[src/rtl/mc_control_unit_pkg.sv]
// Shared encodings for the multi-cycle control unit: opcodes, FSM states,
// datapath select codes and the per-state control word.
package mc_control_unit_pkg;

    localparam logic [5:0] OP_RTYPE = 6'b000000;
    localparam logic [5:0] OP_LW    = 6'b100011;
    localparam logic [5:0] OP_SW    = 6'b101011;
    localparam logic [5:0] OP_LH    = 6'b100001;
    localparam logic [5:0] OP_LHU   = 6'b100101;
    localparam logic [5:0] OP_ADDI  = 6'b001000;
    localparam logic [5:0] OP_ANDI  = 6'b001100;
    localparam logic [5:0] OP_ORI   = 6'b001101;
    localparam logic [5:0] OP_BEQ   = 6'b000100;
    localparam logic [5:0] OP_J     = 6'b000010;

    typedef enum logic [3:0] {
        S_FETCH   = 4'd0,
        S_DECODE  = 4'd1,
        S_MEM_ADR = 4'd2,
        S_MEM_RD  = 4'd3,
        S_MEM_WB  = 4'd4,
        S_MEM_WR  = 4'd5,
        S_R_EXEC  = 4'd6,
        S_ALU_WB  = 4'd7,
        S_BRANCH  = 4'd8,
        S_I_EXEC  = 4'd9,
        S_I_WB    = 4'd10,
        S_JUMP    = 4'd11
    } state_t;

    localparam logic [2:0] ALU_ADD   = 3'b000;
    localparam logic [2:0] ALU_SUB   = 3'b001;
    localparam logic [2:0] ALU_FUNCT = 3'b010;
    localparam logic [2:0] ALU_AND   = 3'b011;
    localparam logic [2:0] ALU_OR    = 3'b100;

    localparam logic [1:0] SRCB_REG     = 2'b00;
    localparam logic [1:0] SRCB_FOUR    = 2'b01;
    localparam logic [1:0] SRCB_IMM     = 2'b10;
    localparam logic [1:0] SRCB_IMM_SL2 = 2'b11;

    localparam logic [1:0] PC_ALU    = 2'b00;
    localparam logic [1:0] PC_ALUOUT = 2'b01;
    localparam logic [1:0] PC_JUMP   = 2'b10;

    typedef struct packed {
        logic       is_store;
        logic       half;
        logic       half_unsigned;
        logic [2:0] imm_op;
    } op_class_t;

    typedef struct packed {
        logic       pc_write;
        logic       pc_write_cond;
        logic       i_or_d;
        logic       mem_read;
        logic       mem_write;
        logic       reg_dst;
        logic       mem_to_reg;
        logic       reg_write;
        logic       alu_src_a;
        logic [1:0] alu_src_b;
        logic [2:0] alu_op;
        logic [1:0] pc_src;
    } ctrl_t;

    // Moore control word for a state; the fetch-complete strobes are added by the top.
    function automatic ctrl_t ctrl_for_state(input state_t s, input logic [2:0] imm_op);
        ctrl_t c;
        c = '0;
        case (s)
            S_FETCH:   begin c.mem_read = 1'b1; c.alu_src_b = SRCB_FOUR; c.pc_src = PC_ALU; end
            S_DECODE:  c.alu_src_b = SRCB_IMM_SL2;
            S_MEM_ADR: begin c.alu_src_a = 1'b1; c.alu_src_b = SRCB_IMM; end
            S_MEM_RD:  begin c.mem_read = 1'b1; c.i_or_d = 1'b1; end
            S_MEM_WB:  begin c.reg_write = 1'b1; c.mem_to_reg = 1'b1; end
            S_MEM_WR:  begin c.mem_write = 1'b1; c.i_or_d = 1'b1; end
            S_R_EXEC:  begin c.alu_src_a = 1'b1; c.alu_src_b = SRCB_REG; c.alu_op = ALU_FUNCT; end
            S_ALU_WB:  begin c.reg_write = 1'b1; c.reg_dst = 1'b1; end
            S_BRANCH:  begin
                c.alu_src_a     = 1'b1;
                c.alu_op        = ALU_SUB;
                c.pc_write_cond = 1'b1;
                c.pc_src        = PC_ALUOUT;
            end
            S_I_EXEC:  begin c.alu_src_a = 1'b1; c.alu_src_b = SRCB_IMM; c.alu_op = imm_op; end
            S_I_WB:    c.reg_write = 1'b1;
            S_JUMP:    begin c.pc_write = 1'b1; c.pc_src = PC_JUMP; end
            default:   c = '0;
        endcase
        return c;
    endfunction

endpackage

[src/rtl/mc_opcode_decode.sv]
// Combinational opcode decode: instruction class and the state that follows DECODE.
import mc_control_unit_pkg::*;

module mc_opcode_decode #(
    parameter int ENABLE_HALF = 1,
    parameter int ENABLE_JUMP = 1
) (
    input  logic [5:0] op_code,
    output logic       valid,
    output state_t     next_state,
    output op_class_t  op_class
);

    always_comb begin
        valid      = 1'b1;
        next_state = S_FETCH;
        op_class   = '0;
        case (op_code)
            OP_RTYPE: next_state = S_R_EXEC;
            OP_LW:    next_state = S_MEM_ADR;
            OP_SW:    begin next_state = S_MEM_ADR; op_class.is_store = 1'b1; end
            OP_LH:
                if (ENABLE_HALF != 0) begin
                    next_state     = S_MEM_ADR;
                    op_class.half  = 1'b1;
                end else begin
                    valid = 1'b0;
                end
            OP_LHU:
                if (ENABLE_HALF != 0) begin
                    next_state             = S_MEM_ADR;
                    op_class.half          = 1'b1;
                    op_class.half_unsigned = 1'b1;
                end else begin
                    valid = 1'b0;
                end
            OP_ADDI:  begin next_state = S_I_EXEC; op_class.imm_op = ALU_ADD; end
            OP_ANDI:  begin next_state = S_I_EXEC; op_class.imm_op = ALU_AND; end
            OP_ORI:   begin next_state = S_I_EXEC; op_class.imm_op = ALU_OR;  end
            OP_BEQ:   next_state = S_BRANCH;
            OP_J:
                if (ENABLE_JUMP != 0) next_state = S_JUMP;
                else                  valid = 1'b0;
            default:  valid = 1'b0;
        endcase
    end

endmodule

[src/rtl/mc_control_unit.sv]
// Multi-cycle processor control FSM. Control word is registered from the next
// state so outputs are a clean function of the current state.
import mc_control_unit_pkg::*;

module mc_control_unit #(
    parameter int ENABLE_HALF = 1,
    parameter int ENABLE_JUMP = 1,
    parameter int MEM_WAIT_EN = 1
) (
    input  logic       clk,
    input  logic       rst_n,
    input  logic [5:0] op_code,
    input  logic       mem_ready,
    output logic       pc_write,
    output logic       pc_write_cond,
    output logic       i_or_d,
    output logic       ir_write,
    output logic       mem_read,
    output logic       mem_write,
    output logic       reg_dst,
    output logic       mem_to_reg,
    output logic       reg_write,
    output logic       alu_src_a,
    output logic [1:0] alu_src_b,
    output logic [2:0] alu_op,
    output logic [1:0] pc_src,
    output logic       half,
    output logic       half_unsigned,
    output logic       illegal_op,
    output logic [3:0] state
);

    state_t    cur_state;
    state_t    nxt_state;
    state_t    dec_next;
    op_class_t dec_class;
    op_class_t cls_q;
    op_class_t cls_nxt;
    ctrl_t     ctrl_q;
    logic      dec_valid;
    logic      mem_done;
    logic      fetch_done;

    mc_opcode_decode #(
        .ENABLE_HALF (ENABLE_HALF),
        .ENABLE_JUMP (ENABLE_JUMP)
    ) u_decode (
        .op_code    (op_code),
        .valid      (dec_valid),
        .next_state (dec_next),
        .op_class   (dec_class)
    );

    assign mem_done = mem_ready || (MEM_WAIT_EN == 0);

    always_comb begin
        nxt_state = S_FETCH;
        cls_nxt   = cls_q;
        case (cur_state)
            S_FETCH:   nxt_state = mem_done ? S_DECODE : S_FETCH;
            S_DECODE:  begin nxt_state = dec_next; cls_nxt = dec_class; end
            S_MEM_ADR: nxt_state = cls_q.is_store ? S_MEM_WR : S_MEM_RD;
            S_MEM_RD:  nxt_state = mem_done ? S_MEM_WB : S_MEM_RD;
            S_MEM_WR:  nxt_state = mem_done ? S_FETCH : S_MEM_WR;
            S_R_EXEC:  nxt_state = S_ALU_WB;
            S_I_EXEC:  nxt_state = S_I_WB;
            default:   nxt_state = S_FETCH;
        endcase
    end

    // Control word tracks the state being entered, using the class latched alongside it.
    always_ff @(posedge clk) begin
        if (!rst_n) begin
            cur_state <= S_FETCH;
            cls_q     <= '0;
            ctrl_q    <= ctrl_for_state(S_FETCH, ALU_ADD);
        end else begin
            cur_state <= nxt_state;
            cls_q     <= cls_nxt;
            ctrl_q    <= ctrl_for_state(nxt_state, cls_nxt.imm_op);
        end
    end

    // Instruction capture and PC+4 happen only in the cycle the fetch completes.
    assign fetch_done    = (cur_state == S_FETCH) && mem_done;
    assign ir_write      = fetch_done;
    assign pc_write      = ctrl_q.pc_write | fetch_done;
    assign pc_write_cond = ctrl_q.pc_write_cond;
    assign i_or_d        = ctrl_q.i_or_d;
    assign mem_read      = ctrl_q.mem_read;
    assign mem_write     = ctrl_q.mem_write;
    assign reg_dst       = ctrl_q.reg_dst;
    assign mem_to_reg    = ctrl_q.mem_to_reg;
    assign reg_write     = ctrl_q.reg_write;
    assign alu_src_a     = ctrl_q.alu_src_a;
    assign alu_src_b     = ctrl_q.alu_src_b;
    assign alu_op        = ctrl_q.alu_op;
    assign pc_src        = ctrl_q.pc_src;
    assign half          = cls_q.half;
    assign half_unsigned = cls_q.half_unsigned;
    assign illegal_op    = rst_n && (cur_state == S_DECODE) && !dec_valid;
    assign state         = cur_state;

endmodule

[config.mk]
export PLATFORM = ihp-sg13g2
export DESIGN_NAME = mc_control_unit
export DESIGN_NICKNAME = d
export VERILOG_FILES = /design/src/rtl/mc_control_unit_pkg.sv /design/src/rtl/mc_opcode_decode.sv /design/src/rtl/mc_control_unit.sv
export SDC_FILE = /design/constraint.sdc
export NUM_CORES = 1
export LEC_CHECK = 0
export ABC_CLOCK_PERIOD_IN_PS = 2000
export BUFFER_PORTS_ARGS = -buffer_cell sg13g2_buf_2
export CELL_PAD_IN_SITES_DETAIL_PLACEMENT = 0
export CELL_PAD_IN_SITES_GLOBAL_PLACEMENT = 1
export CORE_ASPECT_RATIO = 0.75
export CORE_UTILIZATION = 35
export DETAILED_ROUTE_END_ITERATION = 10
export GPL_TIMING_DRIVEN = 1
export PLACE_DENSITY_LB_ADDON = 0.3
export REMOVE_ABC_BUFFERS = 1
export SLEW_MARGIN = 15
export SYNTH_ARGS = -nofsm -noshare
export SYNTH_HDL_FRONTEND = slang
export SYNTH_HIERARCHICAL = 1
export SYNTH_SLANG_ARGS = --single-unit
[constraint.sdc]
create_clock -name clk -period 2 [get_ports clk]
set_clock_uncertainty 0.05 [all_clocks]
set_input_delay 0.1 -clock clk [delete_from_list [all_inputs] [get_ports clk]]
set_output_delay 0.1 -clock clk [all_outputs]
set_load 0.02 [all_outputs]
======== Word level (Yosys, flattened, before mapping) ========
Index checks and enable logic that the tools add are counted.
operators by class
  add/subtract/negate cells ............... 0
  divide/modulo/power cells ............... 0
  multiplexer cells ....................... 24
  magnitude comparators ................... 0
  reduce and logical (&&, ||, !) cells .... 16
  bitwise operators ....................... 1
  $mul .................................... 0
  equality and inequality tests ........... 26
  shift operators ......................... 0
operators with widths
  kind                count
  $pmux 4 s7          1
  $eq 4x3->1 const B  6
  $eq 6x6->1 const B  4
  $eq 4x4->1 const B  5
  $pmux 4 s5          1
  $eq 6x4->1 const B  3
  $eq 4x2->1 const B  4
  $mux 1              14
  $mux 3              4
  $reduce_or 10->1    1
  $pmux 3 s3          1
  $eq 4x1->1 const B  2
  $logic_not 4->1     2
  $reduce_or 2->1     4
  $reduce_or 4->1     2
  $eq 6x2->1 const B  1
  $eq 6x3->1 const B  1
  $logic_not 6->1     1
  $pmux 2 s3          1
  $pmux 3 s2          1
  $reduce_or 3->1     2
  $pmux 2 s2          1
  $logic_and 1x1->1   3
  $logic_not 1->1     1
  $or 1x1->1          1
storage, ports and cells
  memories ................................ 0
  RAM bits ................................ 0
  register bits ........................... 26
  memory bits (read-only) ................. 0
  latch bits .............................. 0
  input port bits ......................... 9
  word-level logic and storage cells ...... 84

======== Depth between registers and ports, before layout ========
Gate-level depths: netlist of run 1.
  depth in word-level cells ............... 7
  mapped depth ............................ 11
  mapped depth without buffers ............ 9

======== Cells and area by module ========
The synthesis of run 1 kept the hierarchy.
modules (own cells, without submodules)
  module            times used  area each (sq um)  cells each
  mc_control_unit   1           2244.3             127
  mc_opcode_decode  1           330.2              34

======== Worst setup path after synthesis of run 1 ========
No wires, ideal clock.
  kind .................................... input port to flip-flop
  from .................................... in op_code[5]
  to ...................................... reg ctrl_q (netlist bit reg_write)
  library setup time ...................... 0.129 ns
  cell stages on the path ................. 9
  arrival ................................. 1.242 ns
  required time ........................... 1.821 ns
  path slack .............................. 0.579 ns
  path through ............................ or2_1 nor3_1 and2_1 mux2_1 nand2_1 a221oi_1 nand3_1 or3_1 o21ai_1
between the ends
  longest elaborated chain between the ends .. 7
  elaborated cells on any way between the ends .. 19
  those cells by class .................... eq/ne: 12; mux: 3; reduce/logical: 4
ends and longest elaborated chain
  element                                                                     line                       source
  from (decl)                                                                 mc_control_unit.sv:12      input logic [5:0] op_code,
  $eq 6x6->1 / $eq 6x4->1 (equally long branches)                             mc_opcode_decode.sv:18     case (op_code)
  $reduce_or 4->1 (no source line) / $reduce_or 3->1 (equally long branches)  n/a
  $pmux 4 s5 *                                                                mc_opcode_decode.sv:18
  via dec_next[2]                                                             mc_control_unit.sv:35      state_t dec_next;
  $pmux 4 s7 *                                                                mc_control_unit.sv:59      case (cur_state)
  $eq 4x3->1 / $eq 4x4->1 (equally long branches)                             mc_control_unit_pkg.sv:72  case (s)
  $reduce_or 3->1 (no source line) *                                          n/a
  $mux 1 *                                                                    mc_control_unit_pkg.sv:72
  to (signal assigned)                                                        mc_control_unit.sv:76      ctrl_q <= ctrl_for_state(S_FETCH, ALU_ADD);
  to (signal assigned)                                                        mc_control_unit.sv:80      ctrl_q <= ctrl_for_state(nxt_state, cls_nxt.imm_op);
  to (decl)                                                                   mc_control_unit.sv:39      ctrl_t ctrl_q;
The timed path passes the listed nets; every way through them passes the cells marked *.
A chain may end at the register's enable or synchronous reset.

======== Worst setup path after layout of run 1 ========
  from .................................... in op_code[0]
  to ...................................... reg ctrl_q (netlist bit alu_op[1])
between the ends
  longest elaborated chain between the ends .. 6
  elaborated cells on any way between the ends .. 20
  those cells by class .................... eq/ne: 12; mux: 5; reduce/logical: 3
ends and longest elaborated chain
  element                                                                     line
  $eq 6x6->1 / $eq 6x4->1 (equally long branches)                             mc_opcode_decode.sv:18
  $reduce_or 4->1 (no source line) / $reduce_or 3->1 (equally long branches)  n/a
  $pmux 4 s5 *                                                                mc_opcode_decode.sv:18
  via dec_next[1]                                                             mc_control_unit.sv:35
  $pmux 4 s7 *                                                                mc_control_unit.sv:59
  $eq 4x4->1 / $eq 4x3->1 (equally long branches)                             mc_control_unit_pkg.sv:72
  $pmux 3 s3 *                                                                mc_control_unit_pkg.sv:72
Marked as above.

==> results of run 1 <==
stage by stage:
stage | utilization, % | setup slack [ns] | area, sq um
global placement | 42.3 | 0.409 | 2990
detailed placement | 42.3 | 0.262 | 2990
CTS | 43.4 | 0.460 | 3070
finish | 43.4 | 0.432 | 3070
global route | 43.4 | 0.311 | 3070
floorplan | - | 0.574 | 2620
power breakdown:
part / internal [W] / total [W] / switching, W
sequential: 0.000709 / 0.000712 / 0.00000361
combinational: 0.0000417 / 0.000105 / 0.0000629
clock: 0.0000952 / 0.000197 / 0.000102
total: 0.000846 / 0.00101 / 0.000168
cell usage after synthesis (all sizes together):
master  number  area (sq um)
a21o         1          12.7
a21oi        7          63.5
a221oi       2          29.0
a22oi        4          43.4
and2        12           109
and3         2          25.4
buf         14           140
dfrbpq      26          1270
inv          3          16.3
mux2         6           109
nand2        9          65.3
nand2b       9          87.1
nand3        3          27.2
nand4        1          10.9
nor2        19           138
nor2b       10          94.3
nor3        13           125
nor4         4          43.5
o21ai        7          63.5
or2          4          36.3
or3          3          39.9
or4          1          14.5
tiehi        1          7.26
per-layer routing:
metal	part of all wire, %	track usage (%)
Metal5	0	0
Metal4	1.1	0.0314
Metal3	46	7.34
Metal2	53	10.7
final timing paths:
kind                                   to  slack, ns
worst max register to register  alu_op[1]       0.55
worst min register to register   cls_q[1]       0.29
worst min-delay path                 half       0.05
worst max-delay path            alu_op[1]       0.43
critical path: cells and delay by family:
| kind | cells | cell delay [ns] |
|---|---|---|
| buffers and inverters | 2 | 0.19 |
| and+or+nand+nor | 6 | 0.94 |
| AOI/OAI and AO/OA | 3 | 0.36 |
layout make-up:
class	instances	area (sq um)
Multi-Input combinational cell	117	1140
Timing Repair Buffer	43	370
Tie cell	26	189
Sequential cell	26	1270
Clock buffer	5	72.6
Inverter	3	16.3
Fill cell	462	4000
Clock inverter	2	10.9
kinds of logic (layout without fill, tap and decap cells):
logic type	Yosys count	count (layout)	share of synthesized area, %
and+or+nand+nor	90	90	31.7
DFF	26	26	49.5
AOI/OAI and AO/OA	21	21	8.24
buffers and inverters	17	53	6.06
muxes	6	6	4.23
other	1	26	0.282
==> results.json, run 1 <==
{
  "outcome": "completed",
  "num_rows": 19,
  "post-route-period-util_pct": 78.4,
  "cp-startpoint": "op_code[0]",
  "finalHoldViolCount": 0,
  "rsz0062_at_grt": "no",
  "maxSlewViolCount": 0,
  "synth_cell_type_count": 29,
  "die_area_sq_um": 14600,
  "diodes": 0,
  "reg2reg_depth": 7,
  "relSlewSlack_pct": 84.2,
  "ctsResizeCount": 0,
  "first_pass_iters": 6,
  "dp_cells": 215,
  "drc": 0,
  "grt_max_degree": 9,
  "hpwl_mm": 3.69,
  "crit_arrival_ns": 1.58,
  "route.metal4.wl_microns": 48,
  "p_leak_nw": 257,
  "min_from": "rst_n",
  "cts_tree": "built",
  "finalWirelength_mm": 4.57,
  "grt_pass1_vias": 1228,
  "synthToLayoutAreaGrowth_pct": 19.2,
  "critical_path_class": "primary input to flip-flop",
  "postCtsSetupBuffers": 0,
  "clk_latency_ns": 0.19,
  "p_per_area_nw_per_um2": 330,
  "layout_commonest_cell": "buf_2",
  "stdcell_count": 222,
  "crit_path_end_kind": "flip-flop",
  "wl_metal2_mm": 2.43,
  "ios": 33,
  "taps": 0,
  "wl_metal3_mm": 2.09,
  "overflow": 0,
  "cp-start-kind": "primary input",
  "cts_sinks": 26,
  "place_congestion": 0.481,
  "initial_core_util_pct": 36.4,
  "critPathMaxFanout": 6,
  "maxCapViolations": 0,
  "worstMarginPinSlew_ns": 0.395,
  "cts_buffers": 5,
  "mostFrequentLayoutCells": "buf_2 (32), dfrbpq_1 (26), tiehi (26), nor2_1 (19)",
  "portBuffers": 32,
  "yosysSeqAreaShare_pct": 49.5,
  "core_sq_um": 7070,
  "nNetsFinal": 231,
  "die_w_microns": 134,
  "peakVddDrop_uv": 3850,
  "grt_pass1_wl_mm": 7.45,
  "synth_area_per_cell_sq_um": 16.0,
  "finalPower_w": 0.00101,
  "crit_top_cell": "nor2_1",
  "worst_hold_path.num_cells": 2,
  "clk_pin_slew_ns": 0.04,
  "setup_tns_ns": 0,
  "fin_hold_ws_ns": 0.0450,
  "syn_area_sq_um": 2570,
  "fin_crit_ns": 1.57,
  "wl_per_cell_microns": 20.6,
  "max_stage_delay_ns": 0.35,
  "final_layout_size_suffix_gt1_share_pct": 18.5,
  "fmax_mhz": 638,
  "synth-seq-cells": 26,
  "antenna_found_initial": 0,
  "die_h_microns": 109,
  "crit_required_ns": 2.01,
  "drv_fanout": 0,
  "rr_startpoint": "state[2]",
  "grt_usage_pct": 4.42,
  "path_cells": "buf_2, buf_1, nor2b_1, a221oi_1, nor2_1, or2_1, a22oi_1, nor2_1, nor3_1, nand4_1, o21ai_1",
  "setup_viol_count_final": 0,
  "cts_root_buf": "buf_4",
  "worst_hold_path_type": "primary input to flip-flop",
  "synthCells": 161,
  "drtAntennaViolNets": 0,
  "drtIter0Drc": 62,
  "clockBufferDepth": 2,
  "ys_warn_count": 4,
  "ctsHoldBuffers": 0,
  "htreeDepth": 2,
  "crit_path_top_delay_cell": "nor3_1",
  "vias": 1191,
  "via_per_inst": 5.36
}
No activity file was read; power rests on OpenSTA's default activity.
==> run 2: changes to the inputs <==
--- a/config.mk
+++ b/config.mk
@@ -5,7 +5,7 @@
 export SDC_FILE = /design/constraint.sdc
 export NUM_CORES = 1
 export LEC_CHECK = 0
-export ABC_CLOCK_PERIOD_IN_PS = 2000
+export ABC_CLOCK_PERIOD_IN_PS = 1510
 export BUFFER_PORTS_ARGS = -buffer_cell sg13g2_buf_2
 export CELL_PAD_IN_SITES_DETAIL_PLACEMENT = 0
 export CELL_PAD_IN_SITES_GLOBAL_PLACEMENT = 1
==> constraint.sdc (replaced) <==
create_clock -name clk -period 1.51 [get_ports clk]
set_clock_uncertainty 0.05 [all_clocks]
set_input_delay 0.0755 -clock clk [delete_from_list [all_inputs] [get_ports clk]]
set_output_delay 0.0755 -clock clk [all_outputs]
set_load 0.02 [all_outputs]
==> results.json, run 2 (same netlist as run 1, synthesis figures left out) <==
{
  "outcome": "completed",
  "layout_commonest_cell": "buf_2",
  "cp-start-kind": "flip-flop",
  "drtAntennaViolNets": 0,
  "core_sq_um": 7070,
  "grt_pass1_vias": 1249,
  "final_layout_size_suffix_gt1_share_pct": 18.9,
  "wl_per_cell_microns": 21.0,
  "first_pass_iters": 4,
  "cp-startpoint": "state[1]",
  "drc": 0,
  "worst_hold_path_type": "primary input to flip-flop",
  "vias": 1187,
  "clk_pin_slew_ns": 0.05,
  "grt_max_degree": 9,
  "postLayoutCoreUtil_pct": 44.0,
  "peakVddDrop_uv": 3130,
  "fmax_mhz": 740,
  "grt_usage_pct": 4.60,
  "crit_path_end_kind": "flip-flop",
  "diodes": 0,
  "initial_core_util_pct": 36.4,
  "cts_buffers": 5,
  "fin_crit_ns": 1.35,
  "layout_setup_ws_ns": 0.158,
  "p_leak_nw": 256,
  "crit_arrival_ns": 1.36,
  "setup_viol_count_final": 0,
  "place_congestion": 0.482,
  "clk_latency_ns": 0.20,
  "fillers": 456,
  "portBuffers": 32,
  "crit_required_ns": 1.52,
  "clockBufferDepth": 2,
  "min_from": "rst_n",
  "drv_fanout": 0,
  "via_per_inst": 5.23,
  "synthToLayoutAreaGrowth_pct": 20.9,
  "hpwl_mm": 3.88,
  "rsz0062_at_grt": "no",
  "taps": 0,
  "finalHoldViolCount": 0,
  "place_ws_ns": 0.00402,
  "postCtsSetupBuffers": 0,
  "p_per_area_nw_per_um2": 436,
  "critPathMaxFanout": 6,
  "nNetsFinal": 236,
  "num_rows": 19,
  "mostFrequentLayoutCells": "buf_2 (33), dfrbpq_1 (26), tiehi (26), nor2_1 (19), buf_1 (15)",
  "cts_root_buf": "buf_4",
  "worstMarginPinSlew_ns": 0.260,
  "ios": 33,
  "maxCapViolations": 0,
  "cts_sinks": 26,
  "antenna_found_initial": 0,
  "htreeDepth": 2,
  "post-route-period-util_pct": 89.5,
  "maxSlewViolCount": 0,
  "relSlewSlack_pct": 89.6,
  "drtIter0Drc": 59,
  "die_area_sq_um": 14600,
  "finalWirelength_mm": 4.77,
  "die_w_microns": 134,
  "die_h_microns": 109,
  "critical_path_class": "flip-flop to flip-flop",
  "grt_pass1_wl_mm": 7.66,
  "overflow": 0,
  "cts_tree": "built",
  "rr_startpoint": "state[1]",
  "setup_tns_ns": 0
}
[run 2: cell types whose count changed in the layout (fill, tap and decap cells not counted), sizes merged]
cell  delta
buf      +5
[run 2: final cells by class]
| cell class | count | area [sq um] | share of cell area (%) |
|---|---|---|---|
| Sequential cell | 26 | 1270 | 40.9 |
| Multi-Input combinational cell | 117 | 1140 | 36.7 |
| Timing Repair Buffer | 48 | 408 | 13.1 |
| Tie cell | 26 | 189 | 6.06 |
| Clock buffer | 5 | 72.6 | 2.33 |
| Inverter | 3 | 16.3 | 0.525 |
| Clock inverter | 2 | 10.9 | 0.350 |
[run 2: repair_timing]
| action | 4_1_cts | 5_1_grt |
|---|---|---|
| endpoints found under the setup margin | 0 | 3 |
| hold buffers | 0 | 0 |
| gates resized for setup | 0 | 1 |
[run 2: path summary, 6_finish.rpt]
kind	to	cells past startpoint	slack, ns
setup / recovery	pc_src[1]	7	0.16
hold / removal	cls_q[5]	2	0.02
setup reg to reg	pc_src[1]	7	0.16
hold reg to reg	cls_q[1]	2	0.29
[run 2: metrics by stage]
step	hold slack [ns]	total power (W)	instance area [sq um]	std cells
2_1_floorplan	0.0909	0.00104	2620	172
3_3_place_gp	0.228	0.00109	3020	220
3_5_place_dp	0.230	0.00110	3020	220
4_1_cts	0.0183	0.00137	3110	227
5_1_grt	0.0160	0.00141	3110	227
6_report	0.0166	0.00136	3110	227
[run 2: critical path, stage by stage, from the launching register on]
cell and delay, ns:
dfrbpq_1 0.25, mux2_1 0.18, nand2_1 0.05, a221oi_1 0.11
buf_1 0.13, nor2_1 0.17, nand2_2 0.15, nor3_1 0.13
[run 2: power by group]
part | switching [W] | internal (W) | total (W)
combinational | 0.0000856 | 0.0000568 | 0.000142
clock | 0.000144 | 0.000126 | 0.000271
sequential | 0.00000485 | 0.000938 | 0.000943
total | 0.000234 | 0.00112 | 0.00136
[run 2: routing by layer]
metal,wire (microns),GRT usage [%],vias to the layer above
Metal4,53,0,0
Metal3,2100,7.53,13
Metal1,-,-,666
Metal5,0,0,-
Metal2,2620,11.3,508
==> run 3: changes to the inputs <==
--- a/config.mk
+++ b/config.mk
@@ -13,7 +13,8 @@
 export CORE_UTILIZATION = 35
 export DETAILED_ROUTE_END_ITERATION = 10
 export GPL_TIMING_DRIVEN = 1
-export PLACE_DENSITY_LB_ADDON = 0.3
+export HOLD_SLACK_MARGIN = 0.15
+export PLACE_DENSITY_LB_ADDON = 0.1
 export REMOVE_ABC_BUFFERS = 1
 export SLEW_MARGIN = 15
 export SYNTH_ARGS = -nofsm -noshare
==> results.json, run 3 (same netlist as run 1, synthesis figures left out) <==
{
  "outcome": "completed",
  "finalWirelength_mm": 4.79,
  "setup_tns_ns": 0,
  "vias": 1216,
  "worst_hold_path.num_cells": 4,
  "path_cells": "mux2_1, nand2_1, a221oi_1, buf_1, nor2_1, nand2_2, nor3_1",
  "cp-start-kind": "flip-flop",
  "final_layout_size_suffix_gt1_share_pct": 18.9,
  "nNetsFinal": 237,
  "critPathMaxFanout": 7,
  "grt_max_degree": 9,
  "grt_pass1_wl_mm": 8.04,
  "relSlewSlack_pct": 89.1,
  "via_per_inst": 5.33,
  "clk_latency_ns": 0.20,
  "maxSlewViolCount": 0,
  "first_pass_iters": 4,
  "cp_top_family": "simple AND/OR/NAND/NOR gates",
  "fmax_mhz": 740,
  "ios": 33,
  "fin_hold_ws_ns": 0.203,
  "taps": 0,
  "finalHoldViolCount": 0,
  "synthToLayoutAreaGrowth_pct": 21.6,
  "die_h_microns": 109,
  "drtIter0Drc": 36,
  "route.metal4.wl_microns": 54,
  "cts_sinks": 26,
  "initial_core_util_pct": 36.4,
  "die_w_microns": 134,
  "portBuffers": 32,
  "maxCapViolations": 0,
  "layout_commonest_cell": "buf_2",
  "place_congestion": 0.473,
  "grt_usage_pct": 4.82,
  "dp_cells": 220,
  "layout_setup_ws_ns": 0.158,
  "crit_required_ns": 1.52,
  "diodes": 0,
  "mostFrequentLayoutCells": "buf_2 (32), dfrbpq_1 (26), tiehi (26), nor2_1 (18), buf_1 (16)",
  "max_stage_delay_ns": 0.26,
  "worstMarginPinSlew_ns": 0.274,
  "stdcell_count": 228,
  "p_per_area_nw_per_um2": 434,
  "wl_metal3_mm": 2.18,
  "cp_num_cells": 7,
  "drtAntennaViolNets": 0,
  "htreeDepth": 2,
  "reg2reg_depth": 7,
  "wl_per_cell_microns": 21.0,
  "wl_metal2_mm": 2.55,
  "crit_path_end_kind": "flip-flop",
  "core_sq_um": 7070,
  "p_leak_nw": 255,
  "drv_fanout": 0,
  "setup_viol_count_final": 0,
  "worst_hold_path_type": "primary input to flip-flop",
  "num_rows": 19,
  "critPathBufInv": 1,
  "postCtsSetupBuffers": 0,
  "postLayoutCellArea_sq_um": 3130,
  "crit_arrival_ns": 1.36,
  "cts_tree": "built",
  "hpwl_mm": 3.91,
  "cts_buffers": 5,
  "place_ws_ns": 0.0159,
  "antenna_found_initial": 0,
  "peakVddDrop_uv": 2120,
  "grt_pass1_vias": 1301,
  "fin_crit_ns": 1.35,
  "cts_root_buf": "buf_4",
  "post-route-period-util_pct": 89.5,
  "overflow": 0,
  "clockBufferDepth": 2,
  "crit_path_top_delay_cell": "dfrbpq_1",
  "rsz0062_at_grt": "no",
  "clk_pin_slew_ns": 0.05,
  "fillers": 449,
  "drc": 0,
  "placed_area_sq_um": 3020,
  "critical_path_class": "flip-flop to flip-flop",
  "die_area_sq_um": 14600
}
==> run 3: changes by cell type in the layout (fill, tap and decap cells not counted) <==
| cell | previous run | this run |
|---|---|---|
| buf_1 | 15 | 16 |
| buf_2 | 33 | 32 |
| dlygate4sd3_1 | 0 | 1 |
| nor2_1 | 19 | 18 |
| nor2_2 | 0 | 1 |
==> run 3: stage by stage <==
| stage | total power (W) | utilization, % |
|---|---|---|
| global route | 0.00141 | 44.3 |
| global placement | 0.00110 | 42.8 |
| detailed placement | 0.00110 | 42.8 |
| CTS | 0.00137 | 44.2 |
| floorplan | 0.00104 | - |
| finish | 0.00136 | 44.3 |
==> run 3: final cells by class <==
type                       count  area (sq um)  area share [%]
inverter                       3          16.3           0.522
multi-input combinational    117          1140            36.6
sequential                    26          1270            40.7
clock buffer                   5          72.6            2.32
tie                           26           189            6.03
clock inverter                 2          10.9           0.348
timing repair buffer          49           423            13.5
==> run 3: where the power goes <==
part | switching (W) | total (W) | internal [W]
Sequential | 0.00000557 | 0.000944 | 0.000938
Combinational | 0.0000851 | 0.000144 | 0.0000585
Clock | 0.000144 | 0.000271 | 0.000126
Total | 0.000235 | 0.00136 | 0.00112
==> run 3: layer usage <==
metal	vias up	share of wire (%)	track usage, %
Metal3	15	45	8.00
Metal1	668	-	-
Metal2	533	53	11.7
Metal4	0	1.1	0
Metal5	-	0	0
==> run 3: worst paths after layout <==
check	to	startpoint	slack [ns]
hold / removal	half	op_code[3]	0.20
setup reg to reg	ctrl_q[15]	state[1]	0.16
hold reg to reg	cls_q[1]	cls_q[1]	0.28
setup / recovery	ctrl_q[15]	state[1]	0.16
==> run 3: worst register-to-register path, stage by stage, from the launching register on <==
cell and delay (ns):
dfrbpq_1 0.26, mux2_1 0.19, nand2_1 0.04, a221oi_1 0.08, buf_1 0.14, nor2_1 0.18, nand2_2 0.15, nor3_1 0.13
==> run 3: repair_timing <==
action | CTS | global route
resized for setup | 0 | 2
endpoints found under the setup margin | 0 | 5
hold endpoints to repair | 7 | 0
hold buffers | 1 | 0
